`src/rtl/sram_arb_pkg.sv`:
```
// Shared types and constants for the SRAM port arbiter: FSM states,
// requester port ids and tie-break mode values.
package sram_arb_pkg;

  typedef enum logic [1:0] {
    IDLE    = 2'd0,
    RD      = 2'd1,
    RD_WAIT = 2'd2,
    WR      = 2'd3
  } state_t;

  localparam logic PORT_IF = 1'b0;
  localparam logic PORT_DM = 1'b1;

  localparam int ARB_RR       = 0;
  localparam int ARB_FIXED_DM = 1;

endpackage

```
`src/rtl/rr_arbiter2.sv`:
```
// Two-input combinational arbiter. Bit 0 is the fetch port and bit 1 is the data port.
// In fixed mode a tie always goes to the data port.
module rr_arbiter2
  import sram_arb_pkg::*;
(
  input  logic [1:0] req,
  input  logic       last_gnt,
  input  logic       mode,
  output logic [1:0] gnt_next
);

  always_comb begin
    gnt_next = 2'b00;
    case (req)
      2'b01: gnt_next = 2'b01;
      2'b10: gnt_next = 2'b10;
      2'b11: begin
        // On a round-robin tie, grant the port that did not win last time.
        if (mode || (last_gnt == PORT_IF)) gnt_next = 2'b10;
        else                               gnt_next = 2'b01;
      end
      default: gnt_next = 2'b00;
    endcase
  end

endmodule

```
`src/rtl/sram_port_arbiter.sv`:
```
// Shares one single-port SRAM between instruction fetch and data load/store.
// A read costs 3 cycles and a write costs 2. All outputs are registered.
module sram_port_arbiter
  import sram_arb_pkg::*;
#(
  parameter int ADDR_W   = 16,
  parameter int DATA_W   = 16,
  parameter int ARB_MODE = ARB_RR
) (
  input  logic              clk,
  input  logic              reset,
  input  logic              if_req,
  input  logic [ADDR_W-1:0] if_addr,
  output logic              if_gnt,
  output logic              if_valid,
  output logic [DATA_W-1:0] if_rdata,
  input  logic              dm_req,
  input  logic              dm_we,
  input  logic [ADDR_W-1:0] dm_addr,
  input  logic [DATA_W-1:0] dm_wdata,
  output logic              dm_gnt,
  output logic              dm_valid,
  output logic [DATA_W-1:0] dm_rdata,
  output logic [ADDR_W-1:0] sram_addr,
  output logic [DATA_W-1:0] sram_q,
  output logic              sram_we_n,
  input  logic [DATA_W-1:0] sram_d
);

  localparam logic MODE_FIXED = (ARB_MODE == ARB_FIXED_DM);

  state_t     state, state_next;
  logic       last_gnt;
  logic       owner;
  logic [1:0] gnt_next;
  logic       take, take_dm, take_wr;

  rr_arbiter2 u_arb (
    .req      ({dm_req, if_req}),
    .last_gnt (last_gnt),
    .mode     (MODE_FIXED),
    .gnt_next (gnt_next)
  );

  // Requests only count in IDLE. Once a port is granted, its inputs are ignored until the next IDLE.
  always_comb begin
    take    = (state == IDLE) && (gnt_next != 2'b00);
    take_dm = take && gnt_next[1];
    take_wr = take_dm && dm_we;
  end

  always_comb begin
    state_next = state;
    case (state)
      IDLE: begin
        if (take_wr)   state_next = WR;
        else if (take) state_next = RD;
      end
      RD:      state_next = RD_WAIT;
      RD_WAIT: state_next = IDLE;
      WR:      state_next = IDLE;
      default: state_next = IDLE;
    endcase
  end

  always_ff @(posedge clk or posedge reset) begin
    if (reset) state <= IDLE;
    else       state <= state_next;
  end

  // sram_addr and sram_q are loaded only at a grant.
  // The write strobe is active for a single cycle, the WR cycle.
  always_ff @(posedge clk or posedge reset) begin
    if (reset) begin
      last_gnt  <= PORT_DM;
      owner     <= PORT_IF;
      if_gnt    <= 1'b0;
      dm_gnt    <= 1'b0;
      if_valid  <= 1'b0;
      dm_valid  <= 1'b0;
      if_rdata  <= '0;
      dm_rdata  <= '0;
      sram_addr <= '0;
      sram_q    <= '0;
      sram_we_n <= 1'b1;
    end else begin
      if_gnt    <= take && !gnt_next[1];
      dm_gnt    <= take_dm;
      sram_we_n <= !take_wr;
      if_valid  <= (state == RD_WAIT) && (owner == PORT_IF);
      dm_valid  <= (state == RD_WAIT) && (owner == PORT_DM);
      if (take) begin
        last_gnt  <= gnt_next[1];
        owner     <= gnt_next[1];
        sram_addr <= gnt_next[1] ? dm_addr : if_addr;
      end
      if (take_wr) sram_q <= dm_wdata;
      if (state == RD_WAIT) begin
        if (owner == PORT_IF) if_rdata <= sram_d;
        else                  dm_rdata <= sram_d;
      end
    end
  end

endmodule

```
`config.mk`:
```
export PLATFORM = ihp-sg13g2
export DESIGN_NAME = sram_port_arbiter
export DESIGN_NICKNAME = d
export VERILOG_FILES = /design/src/rtl/sram_arb_pkg.sv /design/src/rtl/rr_arbiter2.sv /design/src/rtl/sram_port_arbiter.sv
export SDC_FILE = /design/constraint.sdc
export NUM_CORES = 1
export LEC_CHECK = 0
export BUFFER_PORTS_ARGS = -buffer_cell sg13g2_buf_2
export CORE_MARGIN = 24
export CORE_UTILIZATION = 52
export DETAILED_ROUTE_END_ITERATION = 12
export GPL_TIMING_DRIVEN = 0
export MAX_ROUTING_LAYER = Metal4
export PLACE_DENSITY = 0.86
export SLEW_MARGIN = 40
export SYNTH_ARGS = -nofsm -noshare
export SYNTH_HDL_FRONTEND = slang
export SYNTH_SLANG_ARGS = --single-unit
export TNS_END_PERCENT = 5
```
`constraint.sdc`:
```
create_clock -name clk -period 4.71 [get_ports clk]
set_input_delay 0.471 -clock clk [delete_from_list [all_inputs] [get_ports clk]]
set_output_delay 0.471 -clock clk [all_outputs]
set_load 0.01 [all_outputs]
```
==> impl_metrics.env, run 1 <==
export IMPL_status="finished, violations left"
export IMPL_violations="fanout limit"
export IMPL_syn_nets=293
export IMPL_worstPathRequired_ns=4.92
export IMPL_netlist_area_leader_share_pct=65.0
export IMPL_diodes=0
export IMPL_routed_wl_um=13500
export IMPL_cp_arrival_ns=2.12
export IMPL_avgViaCountPerCell=5.99
export IMPL_drt_iter0_drc=175
export IMPL_taps=0
export IMPL_p_per_area_nw_per_um2=337
export IMPL_critPathCaptureType="flip-flop"
export IMPL_synth_top_area_cell="dfrbpq_1"
export IMPL_grt_usage_pct=11.2
export IMPL_wl_per_cell_um=32.7
export IMPL_die_area_um2=22800
export IMPL_critPathMaxFanout=8
export IMPL_cts_buffers=17
export IMPL_layout_setup_ws_ns=2.80
export IMPL_place_gp_congestion=0.649
export IMPL_synth_common_cells="dfrbpq_1, mux2_1, nand4_1"
export IMPL_cap_violations=0
export IMPL_pin_count=138
export IMPL_fp_dieH_um=151
export IMPL_cts_resized=0
export IMPL_grt_pass1_vias=2652
export IMPL_grt_max_degree=17
export IMPL_rsz0062_at_grt="false"
export IMPL_htreeDepth=4
export IMPL_n_fill_cell=440
export IMPL_netlist_area_um2=5500
export IMPL_hpwl_um=11100
export IMPL_start_kind="primary input"
export IMPL_fin_skew_ns=0.00379
export IMPL_critPathKind="in2reg"
export IMPL_final_nets=477
export IMPL_worst_ir_drop_vdd_mv=4.20
export IMPL_finalCritPeriodShare_pct=40.6
export IMPL_grt_pass1_wl_um=19700
export IMPL_pre_cts_ws_ns=2.47
export IMPL_synthTopCellsByArea="dfrbpq_1, mux2_1, nand4_1"
export IMPL_antenna_found_initial=0
export IMPL_postCtsSetupRepairBufs=0
export IMPL_final_max_slew_viol_count=0
export IMPL_start_util_pct=54.5
export IMPL_cts_num_sinks=73
export IMPL_p_leak_nw=229
export IMPL_critical_path_most_common_cell="buf_1"
export IMPL_synthCells=224
export IMPL_root_buffer="buf_4"
export IMPL_fin_setup_tns_ns=0
export IMPL_slowest_stage="buf_1"
export IMPL_synth_most_common_cell="dfrbpq_1"
export IMPL_crit_family="buffers and inverters"
export IMPL_postRouteAntennaNets=0
export IMPL_core_um2=10100
export IMPL_path_cells="buf_8 -> buf_1 -> nand2b_1 -> buf_4 -> buf_1 -> and4_1 -> buf_8 -> buf_1 -> buf_16 -> buf_1 -> mux2_1"
export IMPL_fanout_violations=1
export IMPL_worstMarginPinSlew_ns=0.281
export IMPL_slowest_delay_ns=0.24
export IMPL_syn_area_per_cell_um2=24.6
export IMPL_ys_ff_latch=73
export IMPL_cts_hold_buf=0
export IMPL_synth_cell_types=19
export IMPL_vias=2472
export IMPL_setup_violations=0
export IMPL_layout_drive_gt1_share_pct=39.7
export IMPL_hold_viol=0
export IMPL_syn_to_final_growth_pct=34.1
export IMPL_die_x_um=151
export IMPL_yosysWarnings=1
export IMPL_max_freq_mhz=523
export IMPL_clk_pin_slew_ns=0.03
export IMPL_cts_tree="done"
export IMPL_dr_pass1_iters=4
export IMPL_grt_overflow=0
export IMPL_clkLatencyLatePin_ns=0.33
export IMPL_synthFlopType="dfrbpq_1"
export IMPL_cp_buffers_inverters=8
export IMPL_min_delay_path_class="reg2reg"
export IMPL_clockBufferDepth=2
export IMPL_slew_headroom_pct=88.8
export IMPL_num_rows=26
export IMPL_seq_area_frac_synth_pct=65.0
export IMPL_io_buffers=136
export IMPL_drc=0
export IMPL_period_minus_slack_ns=1.91
routing by layer:
layer	vias to the layer above	part of all wire, %	GRT usage [%]	routed length, µm
Metal5	-	0	-	0
Metal4	0	3.2	0.472	429
Metal2	1170	55	21.0	7420
Metal3	50	42	12.0	5660
Metal1	1252	-	-	-
worst reg2reg max path: stages (launching register included):
cell and delay [ns]:
dfrbpq_1 0.19, nand2b_1 0.08, buf_4 0.10, buf_1 0.17, and4_1 0.22, buf_8 0.08, buf_1 0.24, buf_16 0.14
buf_1 0.21, mux2_1 0.21
layout by cell type (no fill, tap or decap), types with 3 or more instances in the layout:
cell type,count
buf_1,39
buf_8,18
buf_2,140
o21ai_1,16
buf_4,3
nand3_1,16
nand4_1,32
inv_1,11
nand2b_1,4
mux2_1,48
dfrbpq_1,73
layout make-up:
class	instances	area [µm²]	area share, %
Clock buffer	17	392	5.31
Clock inverter	7	38.1	0.516
Buffer	19	230	3.12
Sequential cell	73	3580	48.5
Inverter	4	21.8	0.295
Timing Repair Buffer	165	1440	19.6
Multi-Input combinational cell	128	1670	22.7
report_power, final:
part | internal [mW] | switching, mW
clock | 0.260 | 0.159
combinational | 0.377 | 0.343
sequential | 1.25 | 0.0955
final timing paths:
| path | start | end | slack (ns) | depth (start not counted) |
|---|---|---|---|---|
| max reg2reg | last_gnt | sram_q[2] | 2.95 | 9 |
| min in group asynchronous | reset | sram_q[13] | 0.66 | 4 |
| max | if_req | sram_q[2] | 2.80 | 11 |
| min | sram_q[7] | sram_q[7] | 0.32 | 1 |
| max in group asynchronous | reset | dm_rdata[2] | 3.47 | 6 |
| min reg2reg | sram_q[7] | sram_q[7] | 0.32 | 1 |
sequential cells by signal, summed over array words and instances, names as in the netlist, 2 cells and up:
name and count:
state 2, dm_rdata 16, if_rdata 16, sram_addr 16
sram_q 16
logic make-up (layout without fill, tap and decap cells):
kind of cell / after synthesis / after routing / synth area share (%)
AO/OA/AOI/OAI: 18 / 18 / 3.10
multiplexers: 48 / 48 / 15.8
AND/OR/NAND/NOR: 62 / 62 / 11.5
buffers and inverters: 23 / 212 / 4.58
flip-flops: 73 / 73 / 65.0
stage by stage:
| step | power [mW] | utilization (%) | instance area, µm² | hold WS [ns] | std cells |
|---|---|---|---|---|---|
| after floorplan | 1.72 | - | 5500 | 0.299 | 224 |
| after global placement | 2.03 | 66.7 | 6740 | 0.307 | 360 |
| after detailed placement | 2.08 | 68.8 | 6950 | 0.309 | 389 |
| after CTS | 2.51 | 73.1 | 7380 | 0.318 | 413 |
| after global routing | 2.61 | 73.1 | 7380 | 0.315 | 413 |
| final | 2.49 | 73.1 | 7380 | 0.315 | 413 |
Power figures use the tool's default switching activity.
==> run 2, diff against run 1 <==
Settings changed: CORE_UTILIZATION 52 to 49, PLACE_DENSITY 0.86 to 0.82.
Clock period 4.71 ns to 2 ns, I/O delays scaled along.
==> impl_metrics.env, run 2 (same netlist as run 1, synthesis figures left out) <==
export IMPL_holdPathStages=2
export IMPL_fp_dieH_um=154
export IMPL_grt_usage_pct=10.9
export IMPL_hpwl_um=11200
export IMPL_grt_overflow=0
export IMPL_critical_path_most_common_cell="buf_1"
export IMPL_root_buffer="buf_4"
export IMPL_vias=2481
export IMPL_dr_pass1_iters=4
export IMPL_taps=0
export IMPL_start_kind="flip-flop"
export IMPL_p_int_mw=4.45
export IMPL_final_nets=478
export IMPL_drc=0
export IMPL_clock_power_share_pct=17.0
export IMPL_fin_setup_tns_ns=0
export IMPL_rsz0062_at_grt="false"
export IMPL_switchingPower_mw=1.40
export IMPL_diodes=0
export IMPL_drt_iter0_drc=184
export IMPL_hold_path_startpoint="dm_wdata[8]"
export IMPL_die_x_um=154
export IMPL_fin_skew_ns=0.00261
export IMPL_cts_tree="done"
export IMPL_postRouteAntennaNets=0
export IMPL_hold_viol=0
export IMPL_worstPathRequired_ns=2.21
export IMPL_final_cell_mix="buf_2, dfrbpq_1, mux2_1"
export IMPL_critPathMaxFanout=8
export IMPL_wl_per_cell_um=33.0
export IMPL_io_buffers=136
export IMPL_htreeDepth=4
export IMPL_worstMarginPinSlew_ns=0.287
export IMPL_final_common_cell="buf_2"
export IMPL_cts_resized=0
export IMPL_path_cells="nand2b_1 -> buf_4 -> buf_1 -> and4_1 -> buf_8 -> buf_1 -> buf_16 -> buf_1 -> mux2_1"
export IMPL_postCtsSetupRepairBufs=0
export IMPL_slowest_delay_ns=0.24
export IMPL_layout_drive_gt1_share_pct=39.6
export IMPL_r2r_start="last_gnt"
export IMPL_start_util_pct=51.1
export IMPL_clockBufferDepth=2
export IMPL_clkLatencyLatePin_ns=0.33
export IMPL_clk_pin_slew_ns=0.03
export IMPL_antenna_found_initial=0
export IMPL_status="finished, violations left"
export IMPL_place_gp_congestion=0.690
export IMPL_cap_violations=0
export IMPL_fanout_violations=1
export IMPL_routed_wl_um=13700
export IMPL_core_um2=10800
export IMPL_rrSetupSlack_ns=0.23
export IMPL_min_delay_path_class="in2reg"
export IMPL_max_freq_mhz=567
export IMPL_min_to="sram_q[8]"
export IMPL_combPwrFrac_pct=28.8
export IMPL_cts_num_sinks=73
export IMPL_pin_count=138
export IMPL_worst_ir_drop_vdd_mv=7.48
export IMPL_critPathCaptureType="flip-flop"
export IMPL_p_sw_share_pct=24.0
export IMPL_critPathKind="reg2reg"
export IMPL_final_util_pct=68.5
export IMPL_slowest_stage="buf_1"
export IMPL_worst_r2r_path_depth=9
export IMPL_die_area_um2=23700
export IMPL_finalCritPeriodShare_pct=88.3
export IMPL_setup_violations=0
export IMPL_cp_arrival_ns=1.97
export IMPL_avgViaCountPerCell=5.99
export IMPL_grt_max_degree=17
export IMPL_pwr_share_seq_pct=54.2
export IMPL_num_rows=27
export IMPL_final_max_slew_viol_count=0
export IMPL_slew_headroom_pct=88.6
export IMPL_syn_to_final_growth_pct=34.2
export IMPL_cts_buffers=17
export IMPL_grt_pass1_wl_um=20100
export IMPL_regToRegEndpoint="sram_q[6]"
export IMPL_cts_hold_buf=0
export IMPL_period_minus_slack_ns=1.77
export IMPL_violations="fanout limit"
export IMPL_p_per_area_nw_per_um2=792
export IMPL_grt_pass1_vias=2668
export IMPL_p_leak_nw=266
## run 2: cell types whose count changed in the layout (fill, tap and decap cells not counted), sizes merged
| cell | previous run | this run |
|---|---|---|
| buf | 201 | 202 |
## run 2: cell type report
type,instances,area [µm²]
clock buffers,17,392
multi-input cells,128,1670
inverters,4,21.8
flip-flops and latches,73,3580
fillers,521,3390
plain buffers,19,230
clock inverters,7,38.1
repair buffers,166,1450
## run 2: per-stage QoR
stage / worst slack, ns / hold slack (ns) / total power [mW] / cell area [µm²] / std cells
after detailed placement: 0.0170 / 0.310 / 4.90 / 6950 / 390
after global routing: 0.0886 / 0.0364 / 6.16 / 7380 / 414
after CTS: 0.222 / 0.0482 / 5.91 / 7380 / 414
after global placement: -0.105 / 0.307 / 4.79 / 6740 / 360
final: 0.235 / 0.0632 / 5.85 / 7380 / 414
after floorplan: 0.321 / 0.299 / 4.04 / 5500 / 224
## run 2: layer usage
metal	track usage (%)	vias to the layer above	wire length, µm
Metal5	-	-	0
Metal4	0.0767	0	444
Metal3	11.5	71	5670
Metal2	21.1	1158	7550
Metal1	-	1252	-
## run 2: how the worst max path moves through the flow
| stage | start | end | slack, ns | cells past startpoint |
|---|---|---|---|---|
| floorplan | reset | dm_gnt | 0.32 | 1 |
| global placement | reset | sram_q[0] | -0.10 | 2 |
| detailed placement | if_req | sram_q[5] | 0.02 | 11 |
| CTS | last_gnt | sram_q[6] | 0.22 | 9 |
| global route | last_gnt | sram_q[6] | 0.09 | 9 |
| finish | last_gnt | sram_q[6] | 0.23 | 9 |
## run 2: worst max-delay path, delay by kind of cell (launching register included)
family	cells	cell delay, ns
buffers and inverters	6	0.94
flip-flops	1	0.19
multiplexers	1	0.21
AND/OR/NAND/NOR	2	0.30
## run 2: power groups by stage
stage	sequential (mW)	combinational, mW	clock (mW)
finish	3.17	1.69	0.994
global route	3.23	1.84	1.08
CTS	3.18	1.72	1.02
detailed placement	3.19	1.71	0
global placement	3.18	1.61	0
floorplan	3.29	0.752	0
==> run 3, diff against run 2 <==
Settings changed: CORE_UTILIZATION 49 to 44, PLACE_DENSITY 0.82 to 0.78, SETUP_SLACK_MARGIN set to 0.05.
Clock period 2 ns to 1.55 ns, I/O delays scaled along.
==> impl_metrics.env, run 3 (same netlist as run 1, synthesis figures left out) <==
export IMPL_cts_num_sinks=73
export IMPL_worst_ir_drop_vdd_mv=9.73
export IMPL_dr_wl_metal4_um=516
export IMPL_grt_max_degree=17
export IMPL_pin_count=138
export IMPL_taps=0
export IMPL_wl_per_cell_um=33.2
export IMPL_slowest_delay_ns=0.20
export IMPL_grt_overflow=0
export IMPL_final_max_slew_viol_count=0
export IMPL_critPathKind="reg2reg"
export IMPL_final_nets=491
export IMPL_avgViaCountPerCell=5.94
export IMPL_die_x_um=160
export IMPL_hpwl_um=11100
export IMPL_start_util_pct=46.7
export IMPL_cp_buffers_inverters=6
export IMPL_period_minus_slack_ns=1.42
export IMPL_dpl_instance_area_um2=6950
export IMPL_clk_pin_slew_ns=0.03
export IMPL_status="finished, violations left"
export IMPL_rsz0062_at_grt="false"
export IMPL_cp_arrival_ns=1.63
export IMPL_drt_iter0_drc=228
export IMPL_htreeDepth=4
export IMPL_antenna_found_initial=0
export IMPL_grt_pass1_wl_um=20100
export IMPL_cts_buffers=17
export IMPL_final_common_cell="buf_2"
export IMPL_core_um2=11800
export IMPL_r2r_start="last_gnt"
export IMPL_max_freq_mhz=702
export IMPL_worstMarginPinSlew_ns=0.249
export IMPL_setup_violations=0
export IMPL_diodes=0
export IMPL_regArea_um2=3580
export IMPL_finalCritPeriodShare_pct=91.9
export IMPL_root_buffer="buf_4"
export IMPL_dr_pass1_iters=4
export IMPL_routed_wl_um=14200
export IMPL_violations="fanout limit"
export IMPL_num_rows=28
export IMPL_wl_metal3_um=5630
export IMPL_start_kind="flip-flop"
export IMPL_stdcell_area_um2=7620
export IMPL_slew_headroom_pct=90.1
export IMPL_pre_cts_ws_ns=-0.371
export IMPL_slowest_stage="dfrbpq_1"
export IMPL_critPathMaxFanout=8
export IMPL_drc=0
export IMPL_p_per_area_nw_per_um2=997
export IMPL_min_delay_path_class="in2reg"
export IMPL_vias=2537
export IMPL_hold_path_startpoint="dm_addr[0]"
export IMPL_cap_violations=0
export IMPL_final_cell_mix="buf_2, dfrbpq_1, mux2_1"
export IMPL_p_leak_nw=318
export IMPL_critPathCaptureType="flip-flop"
export IMPL_fin_setup_tns_ns=0
export IMPL_fp_dieH_um=160
export IMPL_total_power_mw=7.60
export IMPL_wl_metal2_um=8020
export IMPL_grt_usage_pct=10.0
export IMPL_n_fill_cell=580
export IMPL_grt_pass1_vias=2711
export IMPL_path_cells="nand2b_1 -> buf_4 -> buf_2 -> and4_1 -> buf_8 -> buf_4 -> buf_16 -> buf_2 -> mux2_1"
export IMPL_worstPathRequired_ns=1.76
export IMPL_cts_tree="done"
export IMPL_place_gp_congestion=0.676
export IMPL_fin_skew_ns=0.00290
export IMPL_clkLatencyLatePin_ns=0.33
export IMPL_die_area_um2=25500
export IMPL_io_buffers=136
export IMPL_fanout_violations=1
export IMPL_layout_setup_ws_ns=0.126
export IMPL_hold_viol=0
export IMPL_postRouteAntennaNets=0
export IMPL_crit_family="buffers and inverters"
export IMPL_critPathLaunch="last_gnt"
export IMPL_layout_drive_gt1_share_pct=39.6
export IMPL_multiInputGateArea_um2=1670
export IMPL_clockBufferDepth=2
export IMPL_syn_to_final_growth_pct=38.5
[run 3: changes by cell type in the layout (fill, tap and decap cells not counted)]
| cell | before | now |
|---|---|---|
| buf_4 | 3 | 4 |
| buf_2 | 140 | 143 |
| inv_1 | 11 | 10 |
| inv_2 | 0 | 1 |
| dlygate4sd3_1 | 0 | 14 |
| buf_1 | 40 | 35 |
[run 3: final timing paths]
check                      cells after the start  slack (ns)            to
setup / recovery                               9        0.13     sram_q[7]
hold / removal                                 3        0.02  sram_addr[0]
setup reg to reg                               9        0.13     sram_q[7]
hold reg to reg                                1        0.31  dm_rdata[10]
max in group asynchronous                      5        0.79    sram_q[10]
min in group asynchronous                      3        0.20     sram_q[1]
[run 3: cell type report]
cell class	count	share of cell area, %
sequential	73	46.9
timing repair buffer	179	22.1
multi-input combinational	128	22.0
clock buffer	17	5.14
buffer	19	3.02
clock inverter	7	0.500
inverter	4	0.310
[run 3: timing repair]
action,in CTS,in global routing
setup endpoints to repair,8,8
setup buffers,0,0
gates resized for setup,3,2
endpoints found under the hold margin,1,13
hold buffers,1,13
[run 3: per-stage QoR]
stage,hold slack [ns],utilization (%),std cells
detailed placement,0.309,59.0,389
CTS,0.000825,62.8,414
global route,0.00179,64.7,427
global placement,0.307,57.2,360
floorplan,0.278,-,224
finish,0.0173,64.7,427
[run 3: where the power goes]
group | switching (mW) | internal (mW) | total [mW]
logic | 1.05 | 1.17 | 2.22
registers | 0.295 | 3.80 | 4.10
clock network | 0.490 | 0.789 | 1.28
total | 1.83 | 5.76 | 7.60
[run 3: worst reg2reg max path, stage by stage (launching register included)]
cell and delay (ns):
dfrbpq_1 0.20, nand2b_1 0.08, buf_4 0.10, buf_2 0.12, and4_1 0.20, buf_8 0.08
buf_4 0.13, buf_16 0.09, buf_2 0.14, mux2_1 0.18
[run 3: metal layers]
| layer | up-vias | GRT usage, % | part of all wire (%) |
|---|---|---|---|
| Metal5 | - | - | 0 |
| Metal4 | 0 | 0.122 | 3.6 |
| Metal3 | 83 | 10.6 | 40 |
| Metal2 | 1171 | 19.1 | 57 |
| Metal1 | 1283 | - | - |
